### config.mk
export PLATFORM = ihp-sg13g2
export DESIGN_NAME = reg4_write_arbiter
export DESIGN_NICKNAME = d
export VERILOG_FILES = /design/src/rtl/reg4_write_arbiter.sv
export SDC_FILE = /design/constraint.sdc
export NUM_CORES = 1
export LEC_CHECK = 0
export BUFFER_PORTS_ARGS = -buffer_cell sg13g2_buf_2
export CAP_MARGIN = 25
export CORE_AREA = 20 20 83 86
export DETAILED_ROUTE_END_ITERATION = 6
export DIE_AREA = 0 0 103 106
export PLACE_DENSITY = 0.62
export SLEW_MARGIN = 20
export SYNTH_ARGS = -nofsm -noshare
export SYNTH_HDL_FRONTEND = slang
export SYNTH_SLANG_ARGS = --single-unit
### constraint.sdc
create_clock -name clk -period 0.8 [get_ports clk]
set_input_delay 0.12 -clock clk [delete_from_list [all_inputs] [get_ports clk]]
set_output_delay 0.12 -clock clk [all_outputs]
set_load 0.01 [all_outputs]
### src/rtl/reg4_write_arbiter.sv
// Round-robin write arbiter for a shared 4-bit register with guard gap.
// Optional write counter output enabled by macro REG4_ARB_WRCOUNT_EN.
module reg4_write_arbiter #(
    parameter int unsigned GUARD = 1
) (
    input  logic       clk,
    input  logic       rst,
    input  logic       req0,
    input  logic       req1,
    input  logic [3:0] din0,
    input  logic [3:0] din1,
    output logic       gnt0,
    output logic       gnt1,
    output logic [3:0] reg_pi,
    output logic       reg_cen,
`ifdef REG4_ARB_WRCOUNT_EN
    output logic [7:0] wr_count,
`endif
    output logic       busy
);

    typedef enum logic [1:0] {
        S_IDLE,
        S_WR0,
        S_WR1,
        S_GUARD
    } state_t;

    localparam logic [3:0] GLOAD = (GUARD == 0) ? 4'd0 : 4'(GUARD - 1);

    state_t     state_q;
    logic [3:0] hold_q;
    logic [3:0] cnt_q;
    logic       last_q;
    logic       gnt0_q;
    logic       gnt1_q;
    logic       cen_q;
    logic       take0;
    logic       take1;

    // A tie goes to whoever did not own the previous write.
    always_comb begin
        take0 = req0 & (~req1 | last_q);
        take1 = req1 & (~req0 | ~last_q);
    end

    always_ff @(posedge clk) begin
        if (rst) begin
            state_q <= S_IDLE;
            hold_q  <= 4'd0;
            cnt_q   <= 4'd0;
            last_q  <= 1'b1;
            gnt0_q  <= 1'b0;
            gnt1_q  <= 1'b0;
            cen_q   <= 1'b0;
        end else begin
            gnt0_q <= 1'b0;
            gnt1_q <= 1'b0;
            cen_q  <= 1'b0;
            unique case (state_q)
                S_IDLE: begin
                    if (take0) begin
                        state_q <= S_WR0;
                        hold_q  <= din0;
                        gnt0_q  <= 1'b1;
                        cen_q   <= 1'b1;
                        last_q  <= 1'b0;
                    end else if (take1) begin
                        state_q <= S_WR1;
                        hold_q  <= din1;
                        gnt1_q  <= 1'b1;
                        cen_q   <= 1'b1;
                        last_q  <= 1'b1;
                    end
                end
                S_WR0, S_WR1: begin
                    if (GUARD != 0) begin
                        state_q <= S_GUARD;
                        cnt_q   <= GLOAD;
                    end else begin
                        state_q <= S_IDLE;
                    end
                end
                S_GUARD: begin
                    if (cnt_q == 4'd0) begin
                        state_q <= S_IDLE;
                    end else begin
                        cnt_q <= cnt_q - 4'd1;
                    end
                end
                default: state_q <= S_IDLE;
            endcase
        end
    end

    assign gnt0    = gnt0_q;
    assign gnt1    = gnt1_q;
    assign reg_cen = cen_q;
    assign reg_pi  = hold_q;
    assign busy    = (state_q != S_IDLE);

`ifdef REG4_ARB_WRCOUNT_EN
    logic [7:0] wrcnt_q;
    logic [7:0] wrcnt_d;

    always_comb begin
        wrcnt_d = wrcnt_q;
        if (state_q == S_WR0 || state_q == S_WR1) begin
            wrcnt_d = wrcnt_q + 8'd1;
        end
    end

    always_ff @(posedge clk) begin
        if (rst) begin
            wrcnt_q <= 8'd0;
        end else begin
            wrcnt_q <= wrcnt_d;
        end
    end

    assign wr_count = wrcnt_q;
`endif

endmodule

Yosys cells after proc, flatten, opt, wreduce, memory -nomap -nowiden
Index checks and enable logic that the tools add are counted.
- reduce and logical (&&, ||, !) cells: 11
- multiplexer cells: 13
- bitwise operators: 8
- add/subtract/negate cells: 1
- equal/unequal tests: 6
- operators by type and width (cell ; count):
    $mux W4 ; 3
    $pmux W4 S2 ; 1
    $mux W2 ; 3
    $pmux W2 S3 ; 1
    $reduce_and A2 Y1 ; 3
    $reduce_bool A2 Y1 ; 3
    $mux W1 ; 5
    $eq A2 B2 Y1 const B ; 2
    $logic_not A4 Y1 ; 1
    $ne A2 B2 Y1 const B ; 2
    $not A1 Y1 ; 4
    $reduce_or A2 Y1 ; 2
    $sub A4 B1 Y4 const B ; 1
    $ne A3 B3 Y1 const B ; 1
    $reduce_or A3 Y1 ; 1
    $and A1 B1 Y1 ; 2
    $eq A2 B1 Y1 const B ; 1
    $logic_not A2 Y1 ; 1
    $or A1 B1 Y1 ; 2
- output and inout port bits: 8
- word-level logic and storage cells: 46
- flip-flop bits (word level): 14

Longest topological paths before layout
Gate-level depths: netlist (run 1).
- depth in word-level cells: 6
- depth in mapped cells: 4
- depth with buffers taken out: 4

Worst setup path before layout (run 1)
Ideal clock, no wire load.
- path type: flip-flop to flip-flop
- start: register state_q[1]
- end: register hold_q[0], in the netlist reg_pi[0]
- path buffers: 0
- setup time: 0.138 ns
- clock period less this slack: 0.714 ns
- data arrival time: 0.576 ns
- cell stages (with the launch flop): 5
- data required time: 0.662 ns
- slack: 0.086 ns
- path through: dfrbpq_1 nor2_2 inv_2 a221oi_1 a221oi_1
- word-level cells in the longest chain between the ends: 2
- RTL lines (item ; line ; RTL):
    start: declaration ; 31 ; state_t state_q;
    start signal: assignment ; 49 ; state_q <= S_IDLE;
    start signal: assignment ; 63 ; state_q <= S_WR0;
    start signal: assignment ; 69 ; state_q <= S_WR1;
    $logic_not A2 Y1 ; 60 ; unique case (state_q)
    $reduce_and A2 Y1 (no line) ; -- ;
    end signal: assignment ; 64 ; hold_q <= din0;
    end signal: assignment ; 70 ; hold_q <= din1;
    end: declaration ; 32 ; logic [3:0] hold_q;
Every way passes these cells.
A chain may end at the register's enable or synchronous reset.

Final worst setup path (run 1)
- start: register state_q[1]
- end: register hold_q[3], in the netlist reg_pi[3]
The elaborated chain is that of the path after synthesis.

==> metrics.cfg, run 1 <==
[outcome]
status=finished, violations left
violations=setup timing

[power_and_ir_drop]
ir_drop_uv=7270
leakage_nw=133
power-per-cell-area_nw_per_um2=853
finalPower_mw=1.50

[clock_network]
cts_buffers=3
cts_root_buffer=buf_2
clk_latency_ns=0.18
cts_buffer_depth=2
cts_max_level=1
cts_tree=done
clk_pin_slew_ns=0.08
cts.sinks=14

[setup_path]
crit_chain=nor2_2 > o21ai_1 > buf_1 > a221oi_1
crit_slowest_cell=dfrbpq_2
crit_path_end_kind=register
slowest_delay_ns=0.21
critPathArrivalTime_ns=0.84
worstSetupPathType=reg -> reg
cp.required_ns=0.84
worstSetupStartpointType=register
cp_max_fo=4

[routing]
drc_errors=0
dr_total_vias=704
metal4_length_um=132
wl_um=2650
wl_per_cell_um=20.8
drt-initial-drc-count=37
vias_per_cell=5.54
detail_route.first_pass.iterations=4
dr_wl_metal3_um=1080
drtAntennaViolNets=0
wl_metal2_um=1430

[sta]
setup_viol=1
finClkSkew_ns=0.00741
hold_slack_ns=0.125
tightest_slew_ns=0.155
clock.fmax_ghz=1.25
fin_ws_ns=-0.000720
hold_viol_final=0
post-route-min-period_ns=0.801
drv_slew=0
drv_fanout=0
rsz0062_at_grt=yes
period_share_pct=100
slew-limit-headroom_pct=93.8

[global_routing]
antenna_found_initial=0
overflow=0
track_usage_pct=3.69
grt_pass1_vias=704
grt_pass1_wl_um=4330
grt_max_degree=9

[yosys]
synth_ff_type=dfrbpq_1
yosysTopAreaCell=dfrbpq_1
avgSynthCellArea_sq_um=17.0
syn_inst=74
yosysWarnings=1
synth_area_sq_um=1260
synthTopCellsByArea=dfrbpq_1 54%, a221oi_1 9.2%, o21ai_1 5.8%
synth-seq-cells=14
yosysTopAreaCellShare_pct=54.5
synth-seq-area-share_pct=54.5
yosysUniqueCellTypes=22

[placed_design]
gp_congestion=0.482
dpl.cell_count=112
numPortBuffers=19
hpwl_um=2070
dp_slack_ns=-0.00138

[die]
fp.dieH_um=106
coreArea_sq_um=3770
num_io_pins=20
start_util_pct=33.4
tap_cells=0
die_x_um=103
die-area_sq_um=10900
rows=16

[final_layout]
final_common_cell=buf_2
most-common-layout-cells=21 x buf_2, 18 x buf_1, 14 x tiehi, 11 x dfrbpq_1
synthToLayoutAreaGrowth_pct=39.5
nets=141
instances_no_fill=127
drive_gt1_share_pct=26.8
n_fill_cell=232
antenna_cells=0

[flow_run]
cap_violations=0

[worst_hold_path]
hp-class=in -> reg

[repair_timing]
action	in CTS	in global routing
hold buffers	0	0
setup buffers	3	9
pin swaps	2	6
endpoints found under the setup margin	3	9
resized for setup	2	9
[sequential cells by signal, indices dropped and copies added (netlist names)]
register and flops:
cnt_q 4, gnt0 1, gnt1 1, last_q 1
reg_cen 1, reg_pi 4, state_q 2
[kinds of logic after synthesis]
logic type             synth area share (%)
buffers and inverters                  4.18
AO/OA/AOI/OAI                          20.0
other                                 0.576
AND/OR/NAND/NOR                        20.7
flip-flops                             54.5
[cell usage after synthesis, types with 2 or more instances]
library cell	n
a21oi_1	7
a221oi_1	8
and2_1	5
dfrbpq_1	14
inv_1	7
nand2_1	5
nand2b_1	2
nand3b_1	2
nor2b_1	2
nor3_1	3
o21ai_1	8
[where the power goes]
group          internal [mW]  switching, mW
sequential              1.00         0.0167
combinational          0.129          0.139
clock                 0.0756          0.134
total                   1.21          0.290
[final timing paths]
path	cells after the start	slack (ns)	from	end
min reg2reg	2	0.31	cnt_q[3]	cnt_q[3]
max	4	-0.0007	state_q[1]	reg_pi[3]
max reg2reg	4	-0.0007	state_q[1]	reg_pi[3]
min	3	0.12	din1[3]	reg_pi[3]
[cell type report]
cell class                 instances  area [sq um]  share of cell area, %
inverter                           8          49.0                   2.79
tie                               14           102                   5.79
clock buffer                       3          27.2                   1.55
timing repair buffer              38           341                   19.4
multi-input combinational         50           546                   31.1
sequential                        14           691                   39.4
[metrics by stage]
stage / area (sq um) / TNS, ns / utilization, %
global route: 1760 / -0.222 / 46.5
CTS: 1640 / -0.00898 / 43.5
finish: 1760 / -0.000720 / 46.5
detailed placement: 1590 / -0.00138 / 42.0
global placement: 1590 / 0 / 42.0
floorplan: 1350 / 0 / -
[routing by layer]
metal   vias to the layer above  global-route usage, %  share of wire (%)
Metal2                      310                   10.5                 54
Metal3                       23                   5.07                 41
Metal5                        -                      0                  0
Metal4                        0                      0                5.0
Metal1                      371                      -                  -
[worst max-delay path: cells and delay by family (launching register included)]
family                 cells  cell delay (ns)
buffers and inverters      1             0.10
AND/OR/NAND/NOR            1             0.11
AO/OA/AOI/OAI              2             0.25
flip-flops                 1             0.21
Power figures use the tool's default switching activity.
==> run 2: changes to the inputs <==
Settings changed: BUFFER_PORTS_ARGS -buffer_cell sg13g2_buf_2 to default, CTS_BUF_LIST from default to sg13g2_buf_8, DONT_BUFFER_PORTS from default to 1, PLACE_DENSITY 0.62 to 0.56, SLEW_MARGIN 20 to default.
==> metrics.cfg, run 2 (same netlist as run 1, synthesis figures left out) <==
[setup_path]
worstSetupPathType=reg -> reg
cp_max_fo=5  ; +1
reg2reg_slack_ns=0.02  ; +0.03 ns
cp.required_ns=0.77  ; -0.07 ns
r2r_start=state_q[0]
crit_path_end_kind=register
r2r-end=reg_pi[0]
reg2reg_depth=3  ; -1
critPathArrivalTime_ns=0.75  ; -0.09 ns
crit_slowest_cell=dfrbpq_2
worstSetupStartpointType=register
crit_chain=nor2_2 > o21ai_1 > a221oi_1
slowest_delay_ns=0.19  ; -0.02 ns

[placed_design]
numPortBuffers=0  ; -19
dp_slack_ns=0.0262  ; +0.0276 ns
gp_congestion=0.470  ; -2.3%
hpwl_um=1790  ; -13%

[final_layout]
multi_input_area_sq_um=523  ; -4.3%
nets=108  ; -23%
regArea_sq_um=689  ; -0.26%
antenna_cells=0  ; unchanged
synthToLayoutAreaGrowth_pct=16.7
n_fill_cell=243  ; +4.7%
post-route-util_pct=38.9  ; -7.6 points
most-common-layout-cells=14 x tiehi, 12 x dfrbpq_1, 8 x o21ai_1, 8 x a221oi_1
final_common_cell=tiehi
drive_gt1_share_pct=11.7  ; -15 points

[worst_hold_path]
min-delay-start=rst
hp-class=in -> reg
whs_endpoint=cnt_q[1]
hold_depth=1  ; -2

[sta]
fin_ws_ns=0.0250  ; +0.0257 ns
slew-limit-headroom_pct=90.4  ; -3.4 points
period_share_pct=96.9  ; -3.2 points
drv_slew=0  ; unchanged
finClkSkew_ns=0.000531  ; -0.00688 ns
post-route-min-period_ns=0.775  ; -0.0257 ns
tightest_slew_ns=0.242  ; +0.0864 ns
clock.fmax_ghz=1.29  ; +3.3%
drv_fanout=0  ; unchanged
hold_viol_final=0  ; unchanged
rsz0062_at_grt=yes
setup_viol=0  ; -1

[die]
tap_cells=0  ; unchanged
die_x_um=103  ; unchanged
num_io_pins=20  ; unchanged
coreArea_sq_um=3770  ; unchanged
fp.dieH_um=106  ; unchanged
rows=16  ; unchanged
start_util_pct=33.4  ; unchanged
die-area_sq_um=10900  ; unchanged

[outcome]
status=completed

[routing]
drt-initial-drc-count=19  ; -49%
dr_total_vias=551  ; -22%
vias_per_cell=5.86  ; +5.7%
detail_route.first_pass.iterations=4  ; unchanged
wl_um=2240  ; -15%
drtAntennaViolNets=0  ; unchanged
drc_errors=0  ; unchanged
wl_per_cell_um=23.8  ; +14%

[flow_run]
cap_violations=0  ; unchanged

[global_routing]
grt_pass1_vias=591  ; -16%
grt_pass1_wl_um=3570  ; -18%
track_usage_pct=3.09  ; -0.60 points
grt_max_degree=13  ; +4
overflow=0  ; unchanged
antenna_found_initial=0  ; unchanged

[clock_network]
clk_pin_slew_ns=0.03  ; -0.05 ns
cts_root_buffer=buf_8
clk_latency_ns=0.13  ; -0.05 ns
cts-hold-fix-buffers=0  ; unchanged
cts_buffers=3  ; unchanged
cts.sinks=14  ; unchanged
cts_buffer_depth=2  ; unchanged
cts_max_level=1  ; unchanged
cts_tree=done

[power_and_ir_drop]
power-per-cell-area_nw_per_um2=1090  ; +28%
leakage_nw=149  ; +12%
ir_drop_uv=4200  ; -42%

## run 2: power by group
| part | switching (mW) | internal, mW |
|---|---|---|
| Combinational | 0.0833 | 0.0533 |
| Clock | 0.152 | 0.277 |
| Sequential | 0.0297 | 1.01 |
## run 2: how the worst max path moves through the flow
stage                          start  slack (ns)   endpoint
final                     state_q[0]        0.02  reg_pi[0]
after global routing      state_q[0]       -0.03  reg_pi[0]
after CTS                 state_q[1]        0.02  reg_pi[0]
after detailed placement  state_q[1]        0.03  reg_pi[0]
after global placement    state_q[1]        0.03  reg_pi[1]
after floorplan           state_q[1]        0.09  reg_pi[0]
## run 2: layer usage
| layer | vias to the layer above | track usage (%) | wire length (um) |
|---|---|---|---|
| Metal5 | - | 0 | 0 |
| Metal4 | 0 | 0 | 18 |
| Metal3 | 6 | 4.44 | 912 |
| Metal2 | 235 | 8.55 | 1310 |
| Metal1 | 310 | - | - |
## run 2: cell type report
class | instances | share of cell area [%]
inverters | 8 | 3.09
repair buffers | 5 | 2.72
multi-input cells | 50 | 35.6
flip-flops and latches | 14 | 46.9
clock buffers | 3 | 4.81
tie cells | 14 | 6.91
## run 2: through the flow
stage                     total power [mW]  cells  hold slack (ns)  TNS, ns  instance area (sq um)
after floorplan                       1.14     87            0.214        0                   1350
after global placement                1.18     91            0.185        0                   1390
after detailed placement              1.18     91            0.182        0                   1390
after CTS                             1.62     94           0.0440        0                   1460
after global routing                  1.67     94           0.0436  -0.0656                   1470
final                                 1.61     94           0.0439        0                   1470
## run 2: what timing repair did
action	4_1_cts	5_1_grt
endpoints found under the setup margin	0	5
setup buffers	0	0
hold endpoints to repair	0	0
gates resized for setup	0	4
## run 2: worst max-delay path: cells and delay by family, from the launching register on
family,cells,cell delay [ns]
AOI/OAI and AO/OA,2,0.34
DFF,1,0.19
and+or+nand+nor,1,0.09
==> run 3: changes to the inputs <==
--- a/config.mk
+++ b/config.mk
@@ -13,3 +13,3 @@
 export DONT_BUFFER_PORTS = 1
-export PLACE_DENSITY = 0.56
+export PLACE_DENSITY = 0.58
 export SYNTH_ARGS = -nofsm -noshare
==> constraint.sdc (replaced) <==
create_clock -name clk -period 0.8 [get_ports clk]
set_input_delay 0.16 -clock clk [delete_from_list [all_inputs] [get_ports clk]]
set_output_delay 0.16 -clock clk [all_outputs]
set_load 0.01 [all_outputs]
==> metrics.cfg, run 3 (same netlist as run 1, synthesis figures left out) <==
[die]
coreArea_sq_um=3770  ; unchanged
die-area_sq_um=10900  ; unchanged
fp.dieH_um=106  ; unchanged
start_util_pct=33.4  ; unchanged
die_x_um=103  ; unchanged
tap_cells=0  ; unchanged
rows=16  ; unchanged
num_io_pins=20  ; unchanged

[routing]
vias_per_cell=6.07  ; +3.6%
wl_metal2_um=1330  ; +1.8%
drtAntennaViolNets=0  ; unchanged
dr_wl_metal3_um=909  ; -0.33%
dr_total_vias=577  ; +4.7%
metal4_length_um=36  ; +100%
detail_route.first_pass.iterations=4  ; unchanged
wl_um=2280  ; +1.7%
wl_per_cell_um=24.0  ; +0.67%
drc_errors=0  ; unchanged
drt-initial-drc-count=38  ; +19

[final_layout]
nets=109  ; +0.93%
instances_no_fill=95  ; +1.1%
antenna_cells=0  ; unchanged
drive_gt1_share_pct=10.5  ; -1.2 points
synthToLayoutAreaGrowth_pct=18.6
post-route-util_pct=39.6  ; +0.62 points
most-common-layout-cells=14 x dfrbpq_1, 14 x tiehi, 8 x o21ai_1, 8 x a221oi_1

[global_routing]
grt_pass1_wl_um=3480  ; -2.6%
grt_max_degree=13  ; unchanged
antenna_found_initial=0  ; unchanged
track_usage_pct=3.05  ; -0.039 points
grt_pass1_vias=540  ; -8.6%
overflow=0  ; unchanged

[setup_path]
cp_max_fo=7  ; +2
critPathArrivalTime_ns=0.60  ; -0.15 ns
cp.required_ns=0.64  ; -0.13 ns
crit_path_end_kind=output port
worstSetupStartpointType=register
worstSetupPathType=reg -> out

[sta]
setup_viol=0  ; unchanged
drv_fanout=0  ; unchanged
period_share_pct=94.9  ; -2.0 points
hold_viol_final=0  ; unchanged
clock.fmax_ghz=1.32  ; +2.1%
drv_slew=0  ; unchanged
timing.setup.tns_ns=0  ; unchanged
finClkSkew_ns=0.000646  ; +0.000115 ns
slew-limit-headroom_pct=93.5  ; +3.1 points
tightest_slew_ns=0.164  ; -0.0777 ns
post-route-min-period_ns=0.759  ; -0.0156 ns
rsz0062_at_grt=no

[clock_network]
clk_pin_slew_ns=0.03  ; about the same
cts_buffers=3  ; unchanged
cts_root_buffer=buf_8
cts_max_level=1  ; unchanged
cts_tree=done
cts_buffer_depth=2  ; unchanged
clk_latency_ns=0.13  ; about the same
cts.sinks=14  ; unchanged

[placed_design]
numPortBuffers=0  ; unchanged
hpwl_um=1810  ; +1.1%
dpl.cell_count=91  ; unchanged
gp_congestion=0.468  ; -0.45%

[power_and_ir_drop]
finalPower_mw=1.62  ; +0.72%
power-per-cell-area_nw_per_um2=1090  ; -0.88%
leakage_nw=149  ; +0.23%
ir_drop_uv=3320  ; -21%

[worst_hold_path]
hp-class=in -> reg

[outcome]
status=completed

[flow_run]
cap_violations=0  ; unchanged

==> run 3: changes by cell type in the layout (fill, tap and decap cells not counted) <==
cell | previous run | this run
nand2b_2 | 1 | 0
nor2b_2 | 1 | 2
nor2b_1 | 1 | 0
buf_4 | 0 | 1
buf_2 | 2 | 1
nand2b_1 | 1 | 2
buf_8 | 3 | 4
dfrbpq_1 | 12 | 14
dfrbpq_2 | 2 | 0
==> run 3: worst paths after layout <==
path,from,cells after the start,slack (ns),endpoint
worst max register to register,last_q,3,0.05,reg_pi[0]
worst min register to register,cnt_q[3],2,0.28,cnt_q[3]
worst max-delay path,state_q[1],3,0.04,busy
worst min-delay path,rst,1,0.08,cnt_q[0]
==> run 3: final cells by class <==
type                    count  area [sq um]
clock buffers               3          70.8
inverters                   8          45.4
fillers                   238          2280
multi-input cells          50           521
repair buffers              6          68.9
flip-flops and latches     14           686
tie cells                  14           102
==> run 3: critical path: stages (launching register included) <==
cell and delay (ns):
dfrbpq_1 0.19, nor2_2 0.10, inv_2 0.08, buf_2 0.11
==> run 3: through the flow <==
| stage | area [sq um] | hold WS (ns) | setup WS (ns) |
|---|---|---|---|
| detailed placement | 1400 | 0.223 | 0.0365 |
| floorplan | 1350 | 0.254 | 0.0862 |
| global route | 1490 | 0.0845 | 0.00157 |
| CTS | 1470 | 0.0847 | 0.0240 |
| finish | 1490 | 0.0842 | 0.0406 |
| global placement | 1400 | 0.224 | 0.0443 |
==> run 3: repair_timing <==
action	CTS	global route
resized for setup	0	3
endpoints found under the setup margin	0	8
hold buffers	0	0
setup buffers	0	1
==> run 3: power by group <==
group | total [mW] | internal, mW | switching (mW)
clock network | 0.434 | 0.277 | 0.157
registers | 1.04 | 1.01 | 0.0304
logic | 0.146 | 0.0626 | 0.0838
total | 1.62 | 1.35 | 0.271
==> run 3: layer usage <==
layer,global-route usage [%],share of wire (%),vias to the layer above
Metal2,9.06,58,259
Metal1,-,-,308
Metal5,0,0,-
Metal3,3.95,40,10
Metal4,0,1.6,0
